## config.mk

```make
export PLATFORM = ihp-sg13g2
export DESIGN_NAME = void_display_task
export DESIGN_NICKNAME = d
export VERILOG_FILES = /design/src/rtl/void_display_task.sv
export SDC_FILE = /design/constraint.sdc
export NUM_CORES = 1
export LEC_CHECK = 0
export ABC_AREA = 1
export BUFFER_PORTS_ARGS = -buffer_cell sg13g2_buf_2
export CORE_MARGIN = 25
export CORE_UTILIZATION = 43
export CTS_CLUSTER_DIAMETER = 40
export DETAILED_ROUTE_END_ITERATION = 12
export GPL_TIMING_DRIVEN = 0
export PLACE_DENSITY = 0.71
export SLEW_MARGIN = 25
export SYNTH_ARGS = -nofsm -noshare
export SYNTH_HDL_FRONTEND = slang
export SYNTH_SLANG_ARGS = --single-unit
```

## constraint.sdc

```tcl
create_clock -name clk -period 1 [get_ports clk]
set_input_delay 0.2 -clock clk [delete_from_list [all_inputs] [get_ports clk]]
set_output_delay 0.2 -clock clk [all_outputs]
set_load 0.02 [all_outputs]
```

## src/rtl/void_display_task.sv

```systemverilog
// Formatted-display trace engine: renders a 32-bit word as HEX, DEC, BIN or ASCII, one character per clock.
// Define VOID_DISPLAY_PRINT_EN to route characters to the simulator console; otherwise emit_char is empty.
module void_display_task (
    input  logic        clk,
    input  logic        rst,
    input  logic [31:0] data_in,
    input  logic [1:0]  format_sel,
    input  logic        display_en,
    output logic        display_busy
);

    typedef enum logic [2:0] {
        IDLE,
        LOAD,
        CONV,
        EMIT,
        DONE
    } state_t;

    localparam logic [1:0] FMT_HEX = 2'b00;
    localparam logic [1:0] FMT_DEC = 2'b01;
    localparam logic [1:0] FMT_BIN = 2'b10;
    localparam logic [1:0] FMT_ASC = 2'b11;

    localparam logic [4:0] CONV_LAST = 5'd31;
    localparam logic [7:0] CHAR_NL   = 8'h0A;

    state_t      state;
    state_t      state_nx;

    logic [31:0] data_r;
    logic [1:0]  fmt_r;
    logic [39:0] bcd_r;
    logic [5:0]  char_cnt;
    logic [4:0]  conv_cnt;

    logic        emit_vld;
    logic [7:0]  emit_byte;
    logic [3:0]  dec_digit;
    logic [71:0] dabble_shift;

    function automatic logic [7:0] hex_char(input logic [3:0] nib);
        if (nib < 4'd10)
            return 8'h30 + {4'h0, nib};
        else
            return 8'h37 + {4'h0, nib};
    endfunction

    function automatic logic [7:0] ascii_char(input logic [7:0] b);
        if (b >= 8'h20 && b <= 8'h7E)
            return b;
        else
            return 8'h2E;
    endfunction

    // Double-dabble correction: every BCD digit of 5 or more gets +3 before the shift.
    function automatic logic [39:0] dabble_adjust(input logic [39:0] bcd);
        logic [39:0] r;
        r = bcd;
        for (int i = 0; i < 10; i++) begin
            if (r[i*4 +: 4] >= 4'd5)
                r[i*4 +: 4] = r[i*4 +: 4] + 4'd3;
        end
        return r;
    endfunction

    function automatic logic [5:0] last_index(input logic [1:0] fmt);
        case (fmt)
            FMT_HEX: return 6'd7;
            FMT_DEC: return 6'd9;
            FMT_BIN: return 6'd31;
            default: return 6'd3;
        endcase
    endfunction

    function void emit_char(input byte c);
`ifdef VOID_DISPLAY_PRINT_EN
        $write("%c", c);
`endif
    endfunction

    always_comb begin
        state_nx = state;
        case (state)
            IDLE: if (display_en) state_nx = LOAD;
            LOAD: state_nx = (fmt_r == FMT_DEC) ? CONV : EMIT;
            CONV: if (conv_cnt == CONV_LAST) state_nx = EMIT;
            EMIT: if (char_cnt == 6'd0) state_nx = DONE;
            DONE: state_nx = IDLE;
            default: state_nx = IDLE;
        endcase
    end

    always_comb begin
        dec_digit = 4'h0;
        for (int i = 0; i < 10; i++) begin
            if (char_cnt == i[5:0])
                dec_digit = bcd_r[i*4 +: 4];
        end
    end

    always_comb begin
        emit_vld  = (state == EMIT) || (state == DONE);
        emit_byte = CHAR_NL;
        if (state == EMIT) begin
            case (fmt_r)
                FMT_HEX: emit_byte = hex_char(data_r[{char_cnt[2:0], 2'b00} +: 4]);
                FMT_DEC: emit_byte = {4'h3, dec_digit};
                FMT_BIN: emit_byte = data_r[char_cnt[4:0]] ? 8'h31 : 8'h30;
                FMT_ASC: emit_byte = ascii_char(data_r[{char_cnt[1:0], 3'b000} +: 8]);
                default: emit_byte = CHAR_NL;
            endcase
        end
    end

    assign dabble_shift = {dabble_adjust(bcd_r), data_r} << 1;

    // Control state: FSM, counters and the registered busy flag.
    always_ff @(posedge clk) begin
        if (rst) begin
            state        <= IDLE;
            display_busy <= 1'b0;
            char_cnt     <= '0;
            conv_cnt     <= '0;
        end else begin
            state        <= state_nx;
            display_busy <= (state_nx != IDLE);
            case (state)
                LOAD: begin
                    char_cnt <= last_index(fmt_r);
                    conv_cnt <= '0;
                end
                CONV: conv_cnt <= conv_cnt + 5'd1;
                EMIT: if (char_cnt != 6'd0) char_cnt <= char_cnt - 6'd1;
                default: ;
            endcase
        end
    end

    // Datapath: request latch and the shared double-dabble shift register.
    always_ff @(posedge clk) begin
        case (state)
            IDLE: begin
                if (display_en) begin
                    data_r <= data_in;
                    fmt_r  <= format_sel;
                end
            end
            LOAD: bcd_r <= '0;
            CONV: begin
                bcd_r  <= dabble_shift[71:32];
                data_r <= dabble_shift[31:0];
            end
            default: ;
        endcase
    end

    // A reset edge abandons the line, so nothing is emitted on it.
    always_ff @(posedge clk) begin
        if (!rst && emit_vld)
            emit_char(emit_byte);
    end

endmodule

```

## ihp-sg13g2_excerpts/config.mk

```make
# Excerpt of ihp-sg13g2/config.mk
# A value set with ?= is a default, which the design's own settings replace.
export DONT_USE_CELLS += \
sg13g2_lgcp_1 \
sg13g2_sighold \
sg13g2_slgcp_1 \
sg13g2_dfrbp_2
export CORE_MARGIN ?= 17.5
export PLACE_DENSITY ?= 0.65
export MIN_ROUTING_LAYER    ?= Metal2
export MAX_ROUTING_LAYER    ?= Metal5
```

## ihp-sg13g2_excerpts/tech.lef

```lef
# Excerpt of ihp-sg13g2/lef/sg13g2_tech.lef
LAYER Metal2
  TYPE ROUTING ;
  DIRECTION VERTICAL ;
  PITCH 0.48 ;
  WIDTH 0.20 ;
END Metal2
LAYER Metal3
  TYPE ROUTING ;
  DIRECTION HORIZONTAL ;
  PITCH 0.42 ;
  WIDTH 0.20 ;
END Metal3
LAYER Metal4
  TYPE ROUTING ;
  DIRECTION VERTICAL ;
  PITCH 0.48 ;
  WIDTH 0.20 ;
END Metal4
LAYER Metal5
  TYPE ROUTING ;
  DIRECTION HORIZONTAL ;
  PITCH 0.42 ;
  WIDTH 0.20 ;
END Metal5
# Excerpt of ihp-sg13g2/lef/sg13g2_stdcell.lef
SITE CoreSite
  CLASS CORE ;
  SIZE 0.48 BY 3.78 ;
END CoreSite
```

## ihp-sg13g2_excerpts/setRC.tcl

```tcl
# Excerpt of ihp-sg13g2/setRC.tcl
# Resistance in kohm and capacitance in pF, per um of wire. Final timing uses extracted values instead.
set_layer_rc -layer Metal2 -resistance 2.53519E-03 -capacitance 1.69121E-04
set_layer_rc -layer Metal3 -resistance 1.54329E-03 -capacitance 1.82832E-04
set_layer_rc -layer Metal4 -resistance 6.31424E-04 -capacitance 1.66454E-04
set_layer_rc -layer Metal5 -resistance 6.84051E-04 -capacitance 8.57431E-05
set_wire_rc -signal -resistance 2.07259E-03 -capacitance 1.73072E-04
set_wire_rc -clock -resistance 2.48603E-03 -capacitance 1.44812E-04
```

## ihp-sg13g2_excerpts/cells.lib

```liberty
/* An excerpt, not the whole library; the values are those that the flow read. It holds, for a
   selection of cell families, the type with the most total area after synthesis of run 1. It also
   covers part of the worst setup path after layout of run 1. Some of that path's arcs have their
   delay table, in full. Everything else is left out. */
/* ihp-sg13g2/lib/sg13g2_stdcell_typ_1p20V_25C.lib */
library (sg13g2_stdcell_typ_1p20V_25C) {
  delay_model : table_lookup;
  capacitive_load_unit (1,pf);
  leakage_power_unit : "1pW";
  time_unit : "1ns";
  voltage_unit : "1V";
  input_threshold_pct_fall : 50;
  input_threshold_pct_rise : 50;
  nom_temperature : 25;
  nom_voltage : 1.2;
  output_threshold_pct_fall : 50;
  output_threshold_pct_rise : 50;
  slew_lower_threshold_pct_fall : 20;
  slew_lower_threshold_pct_rise : 20;
  slew_upper_threshold_pct_fall : 80;
  slew_upper_threshold_pct_rise : 80;
  operating_conditions (sg13g2_stdcell_typ_1p20V_25C) {
    process : 1;
    temperature : 25;
    voltage : 1.2;
  }
  lu_table_template (TIMING_DELAY_7x7ds1) {
    variable_1 : input_net_transition;
    variable_2 : total_output_net_capacitance;
  }
  cell (sg13g2_a21oi_1) {
    area : 9.072;
    cell_leakage_power : 114.477;
    pin (Y) {
      direction : "output";
      function : "!((A1*A2)+B1)";
      timing () {
        related_pin : "A2";
        timing_sense : negative_unate;
        timing_type : combinational;
        cell_fall (TIMING_DELAY_7x7ds1) {
          index_1 ("0.0186, 0.0966, 0.174, 0.3294, 0.6408, 1.263, 2.5074");
          index_2 ("0.001, 0.0234, 0.039, 0.0648, 0.108, 0.18, 0.3");
          values ( \
            "0.0437264, 0.138243, 0.202253, 0.307777, 0.484323, 0.777835, 1.26719", \
            "0.0725252, 0.175583, 0.240124, 0.345771, 0.522307, 0.816419, 1.30523", \
            "0.0914559, 0.207923, 0.275062, 0.381905, 0.558629, 0.85247, 1.34211", \
            "0.117786, 0.261257, 0.336195, 0.449849, 0.629933, 0.924408, 1.41415", \
            "0.153592, 0.344823, 0.436272, 0.566693, 0.762833, 1.06775, 1.55973", \
            "0.200996, 0.46861, 0.587389, 0.752247, 0.983912, 1.32493, 1.84301", \
            "0.265774, 0.637842, 0.805929, 1.027, 1.32473, 1.73945, 2.33171" \
          );
        }
      }
    }
    pin (A1) {
      direction : "input";
      capacitance : 0.00301392;
    }
    pin (A2) {
      direction : "input";
      capacitance : 0.00304949;
    }
    pin (B1) {
      direction : "input";
      capacitance : 0.00287829;
    }
  }
  cell (sg13g2_buf_1) {
    area : 7.2576;
    pin (X) {
      direction : "output";
      function : "A";
      timing () {
        related_pin : "A";
        timing_sense : positive_unate;
        timing_type : combinational;
        cell_rise (TIMING_DELAY_7x7ds1) {
          index_1 ("0.0186, 0.0966, 0.174, 0.3294, 0.6408, 1.263, 2.5074");
          index_2 ("0.001, 0.0234, 0.039, 0.0648, 0.108, 0.18, 0.3");
          values ( \
            "0.0497009, 0.115315, 0.158891, 0.230819, 0.350969, 0.551218, 0.884669", \
            "0.0829743, 0.149228, 0.192875, 0.26469, 0.385024, 0.585176, 0.91895", \
            "0.103788, 0.170779, 0.214343, 0.286279, 0.406452, 0.606907, 0.940268", \
            "0.132908, 0.202704, 0.246186, 0.317797, 0.437829, 0.63809, 0.971759", \
            "0.172056, 0.249008, 0.292117, 0.363637, 0.483223, 0.683356, 1.01661", \
            "0.224761, 0.315172, 0.358203, 0.429152, 0.5489, 0.747993, 1.08054", \
            "0.295565, 0.406667, 0.45348, 0.525325, 0.64542, 0.845755, 1.1786" \
          );
        }
      }
    }
    pin (A) {
      direction : "input";
      capacitance : 0.00226339;
    }
  }
  cell (sg13g2_dfrbpq_1) {
    area : 48.9888;
    cell_leakage_power : 510.516;
    pin (Q) {
      direction : "output";
      function : "IQ";
    }
    pin (CLK) {
      direction : "input";
      capacitance : 0.00276968;
    }
    pin (D) {
      direction : "input";
      capacitance : 0.00141962;
    }
    pin (RESET_B) {
      direction : "input";
      capacitance : 0.00508666;
    }
    ff (IQ,IQN) {
      clear : "RESET_B'";
      clocked_on : "CLK";
      next_state : "D";
    }
  }
  cell (sg13g2_inv_1) {
    area : 5.4432;
    cell_leakage_power : 63.0032;
    pin (Y) {
      direction : "output";
      function : "!(A)";
    }
    pin (A) {
      direction : "input";
      capacitance : 0.00286745;
    }
  }
  cell (sg13g2_nand2_1) {
    area : 7.2576;
    cell_leakage_power : 81.2456;
    pin (Y) {
      direction : "output";
      function : "!(A*B)";
    }
    pin (A) {
      direction : "input";
      capacitance : 0.00288593;
    }
    pin (B) {
      direction : "input";
      capacitance : 0.00297812;
    }
  }
  cell (sg13g2_nor2_1) {
    area : 7.2576;
    cell_leakage_power : 82.9235;
    pin (Y) {
      direction : "output";
      function : "!(A+B)";
      timing () {
        related_pin : "A";
        timing_sense : negative_unate;
        timing_type : combinational;
        cell_fall (TIMING_DELAY_7x7ds1) {
          index_1 ("0.0186, 0.0966, 0.174, 0.3294, 0.6408, 1.263, 2.5074");
          index_2 ("0.001, 0.0234, 0.039, 0.0648, 0.108, 0.18, 0.3");
          values ( \
            "0.025147, 0.0766595, 0.111257, 0.168277, 0.263659, 0.422567, 0.687349", \
            "0.0514367, 0.123247, 0.160424, 0.218452, 0.313842, 0.472716, 0.7375", \
            "0.0665129, 0.158645, 0.202051, 0.265063, 0.362905, 0.521918, 0.786488", \
            "0.0866908, 0.21205, 0.267323, 0.343777, 0.45335, 0.618683, 0.883989", \
            "0.113926, 0.290583, 0.365769, 0.466, 0.602317, 0.793894, 1.07699", \
            "0.148626, 0.400171, 0.507214, 0.64446, 0.829718, 1.07396, 1.41199", \
            "0.191444, 0.541828, 0.697173, 0.897456, 1.15292, 1.49153, 1.93182" \
          );
        }
      }
    }
    pin (A) {
      direction : "input";
      capacitance : 0.00304068;
    }
    pin (B) {
      direction : "input";
      capacitance : 0.00291906;
    }
  }
}
```

Cells and area after synthesis of run 1, for the excerpt's cell types
{"lib_cell": "dfrbpq_1", "n": 17, "area_um2": 832.8}
{"lib_cell": "nand2_1", "n": 20, "area_um2": 145.2}
{"lib_cell": "nor2_1", "n": 19, "area_um2": 137.9}
{"lib_cell": "a21oi_1", "n": 11, "area_um2": 99.8}
{"lib_cell": "inv_1", "n": 15, "area_um2": 81.6}
{"lib_cell": "types not in the excerpt (17)", "n": 37, "area_um2": 380.9}
{"lib_cell": "total", "n": 119, "area_um2": 1678.2}

Slew, load and delay along the final worst setup path of run 1
Loads are pin plus wire capacitance. Wire resistance can move a delay away from a plain table lookup.
{"block": "layout_path_start", "path_type": "register to register", "launch_clock_arrival_ns": 0.1902}
{"lib_cell": "dfrbpq_2", "pins": "CLK->Q", "edges": "rise->fall", "input_wire_delay_ns": 0.0000, "input_transition_ns": 0.0540, "fanout": 2, "load_pF": 0.0106, "cell_delay_ns": 0.1969}
{"lib_cell": "nor2_2", "pins": "A->Y", "edges": "fall->rise", "input_wire_delay_ns": 0.0002, "input_transition_ns": 0.0299, "fanout": 2, "load_pF": 0.0092, "cell_delay_ns": 0.0676}
{"lib_cell": "buf_1", "pins": "A->X", "edges": "rise->rise", "input_wire_delay_ns": 0.0001, "input_transition_ns": 0.0554, "fanout": 1, "load_pF": 0.0057, "cell_delay_ns": 0.0791}
{"lib_cell": "buf_1", "pins": "A->X", "edges": "rise->rise", "input_wire_delay_ns": 0.0001, "input_transition_ns": 0.0334, "fanout": 3, "load_pF": 0.0118, "cell_delay_ns": 0.0878}
{"lib_cell": "nand4_1", "pins": "A->Y", "edges": "rise->fall", "input_wire_delay_ns": 0.0001, "input_transition_ns": 0.0566, "fanout": 2, "load_pF": 0.0099, "cell_delay_ns": 0.1425}
{"lib_cell": "buf_1", "pins": "A->X", "edges": "fall->fall", "input_wire_delay_ns": 0.0001, "input_transition_ns": 0.1422, "fanout": 1, "load_pF": 0.0054, "cell_delay_ns": 0.1084}
{"lib_cell": "nand2_1", "pins": "A->Y", "edges": "fall->rise", "input_wire_delay_ns": 0.0001, "input_transition_ns": 0.0302, "fanout": 1, "load_pF": 0.0036, "cell_delay_ns": 0.0336}
{"lib_cell": "a21oi_1", "pins": "A2->Y", "edges": "rise->fall", "input_wire_delay_ns": 0.0000, "input_transition_ns": 0.0306, "fanout": 1, "load_pF": 0.0034, "cell_delay_ns": 0.0584}
{"lib_cell": "nor2_1", "pins": "B->Y", "edges": "fall->rise", "input_wire_delay_ns": 0.0000, "input_transition_ns": 0.0415, "fanout": 1, "load_pF": 0.0042, "cell_delay_ns": 0.0615}
{"lib_cell": "nor2_1", "pins": "A->Y", "edges": "rise->fall", "input_wire_delay_ns": 0.0000, "input_transition_ns": 0.0558, "fanout": 1, "load_pF": 0.0033, "cell_delay_ns": 0.0440}
{"block": "layout_path_end", "arrival_ns": 1.0708, "required_ns": 1.0857, "path_slack_ns": 0.0149}

==> qor.csv, run 1 <==
metric,value,unit
fmax,1.02,GHz
postSynthAreaPerCell,14.1,µm²
cp_common_cell,buf_1,
powerDensity,957,nW/µm²
netlist_top_cells_area,"dfrbpq_1 (50%), nand2_1 (8.6%), nor2_1 (8.2%)",
rows,16,
syn_area,1680,µm²
dieArea,12700,µm²
status,"finished, final reports clean",
cts_htree_levels,2,
cts_tree,done,
grtUsageTotal,3.20,%
gp_congestion,0.466,
setup_viol,0,
place_ws,-0.0649,ns
finalHoldViolCount,0,
insertion_delay,0.19,ns
crit_path_end_kind,register,
wl_metal2,1.51,mm
synth_commonest_cells,"nand2_1 (20), nor2_1 (19), dfrbpq_1 (17)",
wl_metal4,94,µm
critPathArrivalTime,1.07,ns
max-vdd-ir-drop,6920,µV
initialDrtViolationCount,35,
hold_path_class,primary input to register,
clk_pin_slew,0.06,ns
critPathSlowestCell,dfrbpq_2,
viasPerCell,5.08,
ant_nets,0,
crit_type,register to register,
antenna_cells,0,
core,3740,µm²
cts-root-buf,buf_2,
io_pins,38,
yosys.area.top_type,dfrbpq_1,
clock_path_buffers,2,
cts_buffers,5,
utilization,55.7,%
maxCapViolCount,0,
slowest_delay,0.20,ns
dieWidth,112,µm
cts_sinks,17,
routed_wl,2.68,mm
syn2layout_area_growth,24.2,%
rsz0062_at_grt,yes,
post_route_cells_drive_above_1_share,20.5,%
antenna_found_initial,0,
seq_area,840,µm²
drc_errors,0,
synth_seq_area_share,49.6,%
critPathTopFamily,simple AND/OR/NAND/NOR gates,
routed-wl-metal3,1.08,mm
grt_max_degree,9,
multi_input_area,744,µm²
firstDrtPassIters,4,
ys_ff_latch,17,
start_util,44.8,%
yosys_warnings,1,
cp.buffers_inverters,3,
synth.distinct_cells,22,
path_cells,nor2_2 > buf_1 > buf_1 > nand4_1 > buf_1 > nand2_1 > a21oi_1 > nor2_1 > nor2_1,
post_drt_wl_per_cell,16.1,µm
period_minus_slack,0.985,ns
grt_pass1_vias,791,
crit_required,1.09,ns
fin_skew,0.00704,ns
slew_headroom,92.3,%
layout_setup_ws,0.0149,ns
worstMarginPinSlew,0.192,ns
via_count,844,
finalMaxSlewViolations,0,
cp-start-kind,register,
tap_cells,0,
fin_crit_sh,98.5,%
synth.top_cell.area_share,49.6,%
numPortBuffers,4,
yosysMostFrequentCell,nand2_1,
synth_flop_cell,dfrbpq_1,
nets,202,
drv_fanout,0,
grt_pass1_wl,4.35,mm
fillers,218,
gr-total-overflow,0,
worstPathMaxFanout,3,
dpl.hpwl,1.88,mm
die_h,112,µm
leakage,111,nW
synthesis.instances,119,
-- placed cells by master (no fill, tap or decap), types with 10 or more instances in the layout --
cell,instances
a21oi_1,10
buf_1,16
buf_2,11
dfrbpq_1,13
inv_1,17
nand2_1,19
nor2_1,15
tiehi,17
-- cell families (layout without fill, tap and decap cells) --
group | count (synthesis) | in the layout | synth area share [%]
AO/OA/AOI/OAI | 20 | 20 | 11.3
XOR/XNOR | 1 | 1 | 0.865
buffers and inverters | 19 | 50 | 7.46
flip-flops | 17 | 17 | 49.6
other | 1 | 17 | 0.432
AND/OR/NAND/NOR | 61 | 61 | 30.3
-- path summary, 6_finish.rpt --
kind,from,end,slack (ns),cells after the start
setup reg to reg,char_cnt[0]$_SDFFE_PP0P_,char_cnt[5]$_SDFFE_PP0P_,0.01,9
hold reg to reg,conv_cnt[0]$_SDFFE_PP0P_,conv_cnt[0]$_SDFFE_PP0P_,0.31,1
hold / removal,rst,state[2]$_SDFF_PP0_,0.14,2
setup / recovery,char_cnt[0]$_SDFFE_PP0P_,char_cnt[5]$_SDFFE_PP0P_,0.01,9
-- metal layers --
metal | GRT usage (%) | part of all wire [%] | vias to the layer above
Metal1 | - | - | 476
Metal5 | 0 | 0 | -
Metal3 | 4.91 | 40 | 20
Metal4 | 0 | 3.5 | 0
Metal2 | 8.27 | 56 | 348
-- final cells by class --
type	count	area share, %
Clock buffer	5	2.18
Inverter	17	4.87
Clock inverter	3	0.783
Timing Repair Buffer	23	8.88
Sequential cell	17	40.3
Tie cell	17	5.92
Buffer	2	1.39
Multi-Input combinational cell	82	35.7
-- sequential cells by signal, summed over array words and instances, names as in the netlist --
signal and count:
char_cnt 6, conv_cnt 5, state 3, display_busy 1
fmt_r 2
-- power by group --
group          switching [mW]  internal [mW]
clock network           0.152          0.108
registers              0.0488           1.09
logic                   0.343          0.256
total                   0.544           1.45
-- repair_timing --
action | CTS | global route
endpoints found under the setup margin | 5 | 11
hold buffers | 0 | 0
pin swaps | 4 | 5
gates resized for setup | 2 | 11
setup buffers | 10 | 9
-- per-stage QoR --
stage	setup TNS, ns	hold WS [ns]	cells	power, mW	instance area (µm²)
global route	-0.298	0.105	166	2.14	2080
CTS	0	0.132	158	1.92	1980
floorplan	0	0.277	135	1.48	1790
global placement	-0.225	0.294	139	1.56	1830
finish	0	0.139	166	2.00	2080
detailed placement	-0.250	0.302	140	1.58	1840
(Power assumes the default switching activity.)
==> run 2, diff against run 1 <==
BUFFER_PORTS_ARGS = -buffer_cell sg13g2_buf_1   (was -buffer_cell sg13g2_buf_2)
CORE_AREA = 25 25 88 91   (was default)
CORE_MARGIN = default   (was 25)
CORE_UTILIZATION = default   (was 43)
DIE_AREA = 0 0 113 116   (was default)
==> qor.csv, run 2 (same netlist as run 1, synthesis figures left out) <==
metric,value,unit
start_util,41.9,%
largest-register,char_cnt,
slew_headroom,90.6,%
fmax,0.986,GHz
clock_path_buffers,2,
maxCapViolCount,0,
p_seq_share,58.5,%
grt_max_degree,9,
hold_slack,0.149,ns
finalMaxSlewViolations,0,
viasPerCell,5.13,
post_drt_wl_per_cell,17.1,µm
metal3_usage,4.45,%
antenna_found_initial,0,
period_minus_slack,1.01,ns
fin_skew,0.00752,ns
power.clock.fraction,13.2,%
reg_top3,"char_cnt: 6 flops, conv_cnt: 5 flops, state: 3 flops",
p_int,1.42,mW
cts_sinks,17,
place_area,1830,µm²
critPathArrivalTime,1.09,ns
swShare,27.5,%
grt_pass1_wl,4.41,mm
drv_fanout,0,
gr-total-overflow,0,
ant_nets,0,
clk_pin_slew,0.05,ns
via_count,862,
largest_reg_flops,6,
antenna_cells,0,
powerDensity,940,nW/µm²
layout_common_cells,"buf_1 (23), nand2_1 (19), nor2_1 (17), tiehi (17), inv_1 (16)",
drc_errors,0,
ctsHoldBuffers,0,
io_pins,38,
firstDrtPassIters,4,
cts_htree_levels,2,
rows,17,
crit_path_end_kind,register,
insertion_delay,0.18,ns
crit_type,register to register,
numPortBuffers,4,
fin_crit_sh,101,%
use_metal4,0.281,%
cts_buffers,5,
post_route_cells_drive_above_1_share,17.9,%
core,4010,µm²
finalHoldViolCount,0,
gr-max-usage-layer,Metal2,
crit_required,1.07,ns
worstMarginPinSlew,0.237,ns
worstPathMaxFanout,8,
setup_viol,1,
p_switching,0.539,mW
status,finished with violations,
max-vdd-ir-drop,4150,µV
nets,204,
dpl.hpwl,1.96,mm
fin_area,2080,µm²
dieWidth,113,µm
routed_wl,2.88,mm
hold_path_class,primary input to register,
violations,negative setup slack,
grt_pass1_vias,782,
tap_cells,0,
die_h,116,µm
layout_commonest_cell,buf_1,
initialDrtViolationCount,111,
grtUsageTotal,3.05,%
dieArea,13100,µm²
metal2_usage,7.84,%
combPwrFrac,28.3,%
syn2layout_area_growth,24.1,%
cp-start-kind,register,
leakage,127,nW
gp_congestion,0.458,
cts-root-buf,buf_2,
layout_setup_ws,-0.0139,ns
cts_tree,done,
rrSetupSlack,-0.01,ns
place_ws,-0.0949,ns
rsz0062_at_grt,yes,
==> run 2: cell count changes in the layout (fill, tap and decap cells not counted), sizes merged <==
cell / change
buf: +2
==> run 2: power groups by stage <==
stage          Clock, mW  Sequential (mW)  Combinational, mW
2_1_floorplan          0             1.14              0.339
3_3_place_gp           0             1.15              0.417
3_5_place_dp           0             1.15              0.430
4_1_cts            0.272             1.14              0.466
5_1_grt            0.312             1.15              0.623
6_report           0.258             1.15              0.555
==> run 2: cell type report <==
cell class,instances,area [µm²]
buffer,2,29.0
clock inverter,3,16.3
tie,17,123
fill,241,1930
clock buffer,5,45.4
inverter,17,103
multi-input combinational,82,737
sequential,17,844
timing repair buffer,25,185
==> run 2: worst paths after layout <==
kind	startpoint	to	cells past startpoint
setup / recovery	char_cnt[1]$_SDFFE_PP0P_	char_cnt[2]$_SDFFE_PP0P_	9
hold / removal	rst	conv_cnt[2]$_SDFFE_PP0P_	2
setup reg to reg	char_cnt[1]$_SDFFE_PP0P_	char_cnt[2]$_SDFFE_PP0P_	9
hold reg to reg	conv_cnt[0]$_SDFFE_PP0P_	conv_cnt[0]$_SDFFE_PP0P_	1
==> run 2: what timing repair did <==
action | 4_1_cts | 5_1_grt
pin swaps | 3 | 5
setup buffers | 4 | 16
resized for setup | 4 | 10
setup endpoints to repair | 7 | 12
endpoints found under the hold margin | 0 | 0
==> run 2: critical path, cell delays in order, from the launching register on <==
cell and delay, ns:
dfrbpq_2 0.20, nor2_2 0.06, nand3_1 0.11, nor2_2 0.08
nand2_2 0.06, nand2_2 0.05, nand2_2 0.12, buf_1 0.10
nor2_1 0.07, nor2_1 0.05
==> run 2: per-stage QoR <==
step           util (%)  TNS (ns)  instances  power, mW
2_1_floorplan         -         0        135       1.48
3_3_place_gp       45.5    -0.199        139       1.56
3_5_place_dp       45.7    -0.377        140       1.58
4_1_cts            48.2         0        152       1.88
5_1_grt            51.9    -0.240        168       2.09
6_report           51.9   -0.0139        168       1.96
==> run 2: per-layer routing <==
layer | share of wire, % | wire, µm | vias up
Metal4 | 9.2 | 266 | 2
Metal3 | 35 | 1010 | 42
Metal2 | 55 | 1580 | 342
Metal5 | 0.70 | 20 | -
Metal1 | - | - | 476
